File: config.mk
export PLATFORM = ihp-sg13g2
export DESIGN_NAME = seq_mult_param
export DESIGN_NICKNAME = d
export VERILOG_FILES = /design/src/rtl/seq_mult_pkg.sv /design/src/rtl/seq_mult_param.sv
export SDC_FILE = /design/constraint.sdc
export NUM_CORES = 1
export LEC_CHECK = 0
export ABC_AREA = 1
export BUFFER_PORTS_ARGS = -buffer_cell sg13g2_buf_1
export CORE_ASPECT_RATIO = 0.7
export CORE_MARGIN = 20
export CORE_UTILIZATION = 40
export CTS_BUF_LIST = sg13g2_buf_8
export DETAILED_ROUTE_END_ITERATION = 6
export GPL_TIMING_DRIVEN = 0
export PLACE_DENSITY = 0.63
export SLEW_MARGIN = 40
export SYNTH_ARGS = -nofsm -noshare
export SYNTH_HDL_FRONTEND = slang
export SYNTH_SLANG_ARGS = --single-unit
File: constraint.sdc
create_clock -name clk -period 2.4 [get_ports clk]
set_input_delay 0.24 -clock clk [delete_from_list [all_inputs] [get_ports clk]]
set_output_delay 0.24 -clock clk [all_outputs]
set_load 0.1 [all_outputs]
File: src/rtl/seq_mult_pkg.sv
// Shared definitions for the sequential shift-add multiplier: state encoding
// and the conditional two's-complement negate used for operand magnitudes and the product sign fix-up.
package seq_mult_pkg;

    typedef enum logic [1:0] {
        IDLE   = 2'd0,
        RUN    = 2'd1,
        FINISH = 2'd2
    } state_t;

    // Helper works at a fixed wide width; callers size-cast in and out, which limits WIDTH to 32.
    localparam int MAX_W = 64;

    function automatic logic [MAX_W-1:0] neg_if(input logic [MAX_W-1:0] x, input logic neg);
        return neg ? (~x + MAX_W'(1)) : x;
    endfunction

endpackage

File: src/rtl/seq_mult_param.sv
// Parametrised sequential shift-add multiplier, one multiplier bit per clock,
// unsigned or two's-complement per operation, with start/busy/done handshake.
module seq_mult_param
    import seq_mult_pkg::*;
#(
    parameter int WIDTH = 8,
    parameter int CNT_W = 8
) (
    input  logic               clk,
    input  logic               reset,
    input  logic               start_i,
    input  logic               signed_i,
    input  logic [WIDTH-1:0]   a_i,
    input  logic [WIDTH-1:0]   b_i,
    output logic               busy_o,
    output logic               done_o,
    output logic [2*WIDTH-1:0] product_o,
    output logic [CNT_W-1:0]   cycles_o
);

    localparam int AW = 2 * WIDTH + 1;

    state_t             state_reg, state_next;
    logic [AW-1:0]      acc_reg, acc_next;
    logic [WIDTH-1:0]   b_reg, b_next;
    logic [CNT_W-1:0]   bit_cnt_reg, bit_cnt_next;
    logic [CNT_W-1:0]   run_cnt_reg, run_cnt_next;
    logic               neg_reg, neg_next;
    logic               busy_reg, busy_next;
    logic               done_reg, done_next;
    logic [2*WIDTH-1:0] product_reg, product_next;
    logic [CNT_W-1:0]   cycles_reg, cycles_next;

    logic               sa, sb;
    logic [WIDTH-1:0]   abs_a, abs_b;
    logic [WIDTH:0]     sum;
    logic [2*WIDTH-1:0] signed_prod;

    always_ff @(posedge clk) begin
        if (!reset) begin
            state_reg   <= IDLE;
            acc_reg     <= '0;
            b_reg       <= '0;
            bit_cnt_reg <= '0;
            run_cnt_reg <= '0;
            neg_reg     <= 1'b0;
            busy_reg    <= 1'b0;
            done_reg    <= 1'b0;
            product_reg <= '0;
            cycles_reg  <= '0;
        end else begin
            state_reg   <= state_next;
            acc_reg     <= acc_next;
            b_reg       <= b_next;
            bit_cnt_reg <= bit_cnt_next;
            run_cnt_reg <= run_cnt_next;
            neg_reg     <= neg_next;
            busy_reg    <= busy_next;
            done_reg    <= done_next;
            product_reg <= product_next;
            cycles_reg  <= cycles_next;
        end
    end

    always_comb begin
        state_next   = state_reg;
        acc_next     = acc_reg;
        b_next       = b_reg;
        bit_cnt_next = bit_cnt_reg;
        run_cnt_next = run_cnt_reg;
        neg_next     = neg_reg;
        done_next    = 1'b0;
        product_next = product_reg;
        cycles_next  = cycles_reg;

        sa          = signed_i & a_i[WIDTH-1];
        sb          = signed_i & b_i[WIDTH-1];
        abs_a       = WIDTH'(neg_if(MAX_W'(a_i), sa));
        abs_b       = WIDTH'(neg_if(MAX_W'(b_i), sb));
        // Top of ACC is always clear before the add, so the carry has room in bit 2W.
        sum         = acc_reg[AW-1:WIDTH] + {1'b0, b_reg};
        signed_prod = (2*WIDTH)'(neg_if(MAX_W'(acc_reg[2*WIDTH-1:0]), neg_reg));

        case (state_reg)
            IDLE: begin
                if (start_i) begin
                    neg_next     = sa ^ sb;
                    acc_next     = {(WIDTH+1)'(0), abs_a};
                    b_next       = abs_b;
                    bit_cnt_next = CNT_W'(WIDTH);
                    run_cnt_next = CNT_W'(1);
                    state_next   = RUN;
                end
            end
            RUN: begin
                if (acc_reg[0]) begin
                    acc_next = {1'b0, sum, acc_reg[WIDTH-1:1]};
                end else begin
                    acc_next = acc_reg >> 1;
                end
                bit_cnt_next = bit_cnt_reg - CNT_W'(1);
                run_cnt_next = run_cnt_reg + CNT_W'(1);
                if (bit_cnt_reg == CNT_W'(1)) begin
                    state_next = FINISH;
                end
            end
            FINISH: begin
                product_next = signed_prod;
                cycles_next  = run_cnt_reg;
                done_next    = 1'b1;
                state_next   = IDLE;
            end
            default: begin
                state_next = IDLE;
            end
        endcase

        busy_next = (state_next != IDLE);
    end

    assign busy_o    = busy_reg;
    assign done_o    = done_reg;
    assign product_o = product_reg;
    assign cycles_o  = cycles_reg;

endmodule

==> summary.md <==
| Metric | Value |
|---|---|
| Status | finished, violations left |
| Failing checks | max-fanout violations |
| Post-CTS sizing | 0 |
| CTS H-tree depth | 4 |
| Unique cell type count in the Yosys netlist | 28 |
| N_diodes | 0 |
| # fillers | 1031 |
| Vias in the first global route | 3658 |
| Skew final | 0.00512 ns |
| Core area | 0.0165 sq mm |
| Worst path slowest cell | dfrbpq_1 |
| Crit path from | acc_reg[1] |
| Total negative slack | 0 ns |
| Crit-path max FO | 5 |
| CTS tree | built |
| Total wire length | 14.0 mm |
| Post-synthesis instance total | 462 |
| Avg Cell Area, Syn | 14.9 sq um |
| Critical path, cell by cell | nor2_2 -> nand4_1 -> nor3_2 -> nand2_2 -> nor2_2 -> nand2_2 -> nor3_2 -> nand3b_1 -> nand2_2 -> a21oi_1 -> nor2_1 -> nor2_2 |
| Maximum vdd ir drop | 13.7 mV |
| Vias/cell | 5.39 |
| Fraction of layout cells with a size suffix above 1 | 0.0495 |
| Required @ worst endpoint | 2.51 ns |
| Initial antenna violation count | 0 |
| Drt drc | 0 |
| Final count of negative-setup-slack endpoints | 0 |
| Synth top area share | 0.492 |
| Die area | 0.0294 sq mm |
| Synth Register Bits | 69 |
| Initial core utilization | 0.416 |
| Standard-cell row count | 28 |
| Post-synthesis sequential area ratio | 0.492 |
| Ports | 46 |
| Die H | 150 um |
| CTS Sinks | 69 |
| GRT Total Usage | 0.0665 |
| Peak Freq | 648 MHz |
| Cell Area, Placed | 0.00785 sq mm |
| Pins over their fanout limit | 1 |
| Dpl hpwl | 11.2 mm |
| CP startpoint kind | flop |
| Critical Path AT | 1.65 ns |
| Max-cap violations | 0 |
| R2r setup slk | 0.86 ns |
| Hold Fails Final Rpt | 0 |
| Tmin final | 1.54 ns |
| Hold_buf cts | 0 |
| R2r startpoint | acc_reg[1] |
| DR WL Metal3 | 7.21 mm |
| Nets | 637 |
| Worst hold stages | 3 |
| Clock Path Buffers | 2 |
| Largest net degree at the start of global routing | 17 |
| Area contributors post-synth | dfrbpq_1 49%, a21oi_1 8.6%, nand2_1 7.7% |
| CTS root buf | buf_8 |
| Synthesis Warnings | 1 |
| Reg2Reg Depth | 12 |
| Biggest cell delay along the critical path | 0.23 ns |
| Min-delay src | b_i[7] |
| Worst hold slack | 0.221 ns |
| GRT overflow | 0 |
| Vias | 3372 |
| RR Endpoint | product_o[15] |
| Post-route cell area | 0.00832 sq mm |
| Fin crit share | 0.643 |
| Pleak | 535 nW |
| Tap Count | 0 |
| Initial drt markers | 127 |
| Worst-margin pin slew | 0.436 ns |
| Pins Over Slew Limit | 0 |
| Post-synth top area cell | dfrbpq_1 |
| RePlAce Congestion | 0.500 |
| Wire per inst | 22.4 um |
| RSZ-0062 raised after global routing | false |
| Drt pass-1 iters | 4 |
| Wire length on Metal4 | 154 um |
| WS Path Type | flop to flop |
| Horiz. Die Dim | 197 um |
| First-pass GRT wire length | 22.5 mm |
| Hold EP | b_reg[7] |
| Area Overhead vs Synth | 21.1% |
| Inserted Clock Buffers | 17 |
| CP Capture Type | flop |
| Uppermost layer routed | Metal5 |
| Clock latency on the worst-skew pair | 0.23 ns |
| Post-CTS Setup Bufs | 0 |
| Metal2 wire length | 6.66 mm |
| Input/output buffers | 45 |
| Hold crit path type | input pin to flop |
| Reg clk slew, reported paths | 0.03 ns |
| Mapped Area | 0.00687 sq mm |
| Relative max-transition margin | 0.826 |
| Post-route antenna net violation count | 0 |
| Pwr Density | 332 mW/mm^2 |
[through the flow]
stage               worst slack, ns  utilization  cells  total power, mW
floorplan                      1.12            -    530             1.83
global placement              0.863        0.466    575             1.90
detailed placement            0.869        0.476    598             1.91
CTS                           0.843        0.504    626             2.78
global route                  0.706        0.504    626             2.86
finish                        0.858        0.504    626             2.76
[critical path, delay by kind of cell (launching register included)]
family          cells  cell delay [ns]
simple gates       11             1.12
compound gates      1             0.07
flops               1             0.23
[per-layer routing]
layer	GRT usage	vias to the layer above
Metal1	-	1850
Metal2	0.147	1470
Metal3	0.122	50
Metal4	0	2
Metal5	0	-
[synthesized netlist by cell type]
master    number
nor4_1         1
nand3_1       18
nand2_1       73
tiehi          1
nor2b_1        2
o21ai_1       37
buf_1         18
nand2b_1       7
and2_1         2
a21o_1         3
inv_1         51
a22oi_1       24
xnor2_1       15
buf_4          1
nor3_1        14
nand4_1        1
nor2_1        29
a221oi_1       1
and3_1         1
a21oi_1       65
xor2_1         8
nand3b_1       7
nor3_2         2
dfrbpq_1      69
and4_1         1
nor2_2         3
buf_8          5
nand2_2        3
[area by class of cell]
class / instances / area (sq um) / area share
Tie cell: 69 / 501 / 0.0602
Multi-Input combinational cell: 317 / 2940 / 0.353
Inverter: 51 / 278 / 0.0334
Buffer: 24 / 263 / 0.0316
Clock buffer: 17 / 401 / 0.0482
Clock inverter: 11 / 59.9 / 0.00720
Timing Repair Buffer: 68 / 494 / 0.0593
Sequential cell: 69 / 3380 / 0.407
[where the power goes]
group / internal (mW) / switching (mW)
logic: 0.0851 / 0.171
clock network: 0.528 / 0.336
registers: 1.62 / 0.0274
[cells by family (layout without fill, tap and decap cells)]
logic type      count (synthesis)  count (layout)  synth area share
buf+inv                        75             171            0.0787
compound gates                130             130             0.180
flops                          69              69             0.492
other cells                     1              69           0.00106
xor+xnor                       23              23            0.0486
simple gates                  164             164             0.199
[cell usage in the layout, fill, tap and decap left out, types with 14 or more instances in the layout]
master,synthesis,final
a22oi_1,24,24
buf_1,18,86
tiehi,1,69
o21ai_1,37,37
xnor2_1,15,15
buf_8,5,22
dfrbpq_1,69,69
nor2_1,29,29
a21oi_1,65,65
nand3_1,18,18
nand2_1,73,73
inv_1,51,62
nor3_1,14,14
[worst max path at each step]
stage,to,slack (ns),cells past startpoint
6_report,product_o[15],0.86,12
5_1_grt,product_o[15],0.71,13
4_1_cts,product_o[15],0.84,12
3_5_place_dp,product_o[15],0.87,12
3_3_place_gp,product_o[15],0.86,12
2_1_floorplan,product_o[15],1.12,13
Note: power is estimated with default switching activity, not from simulation.
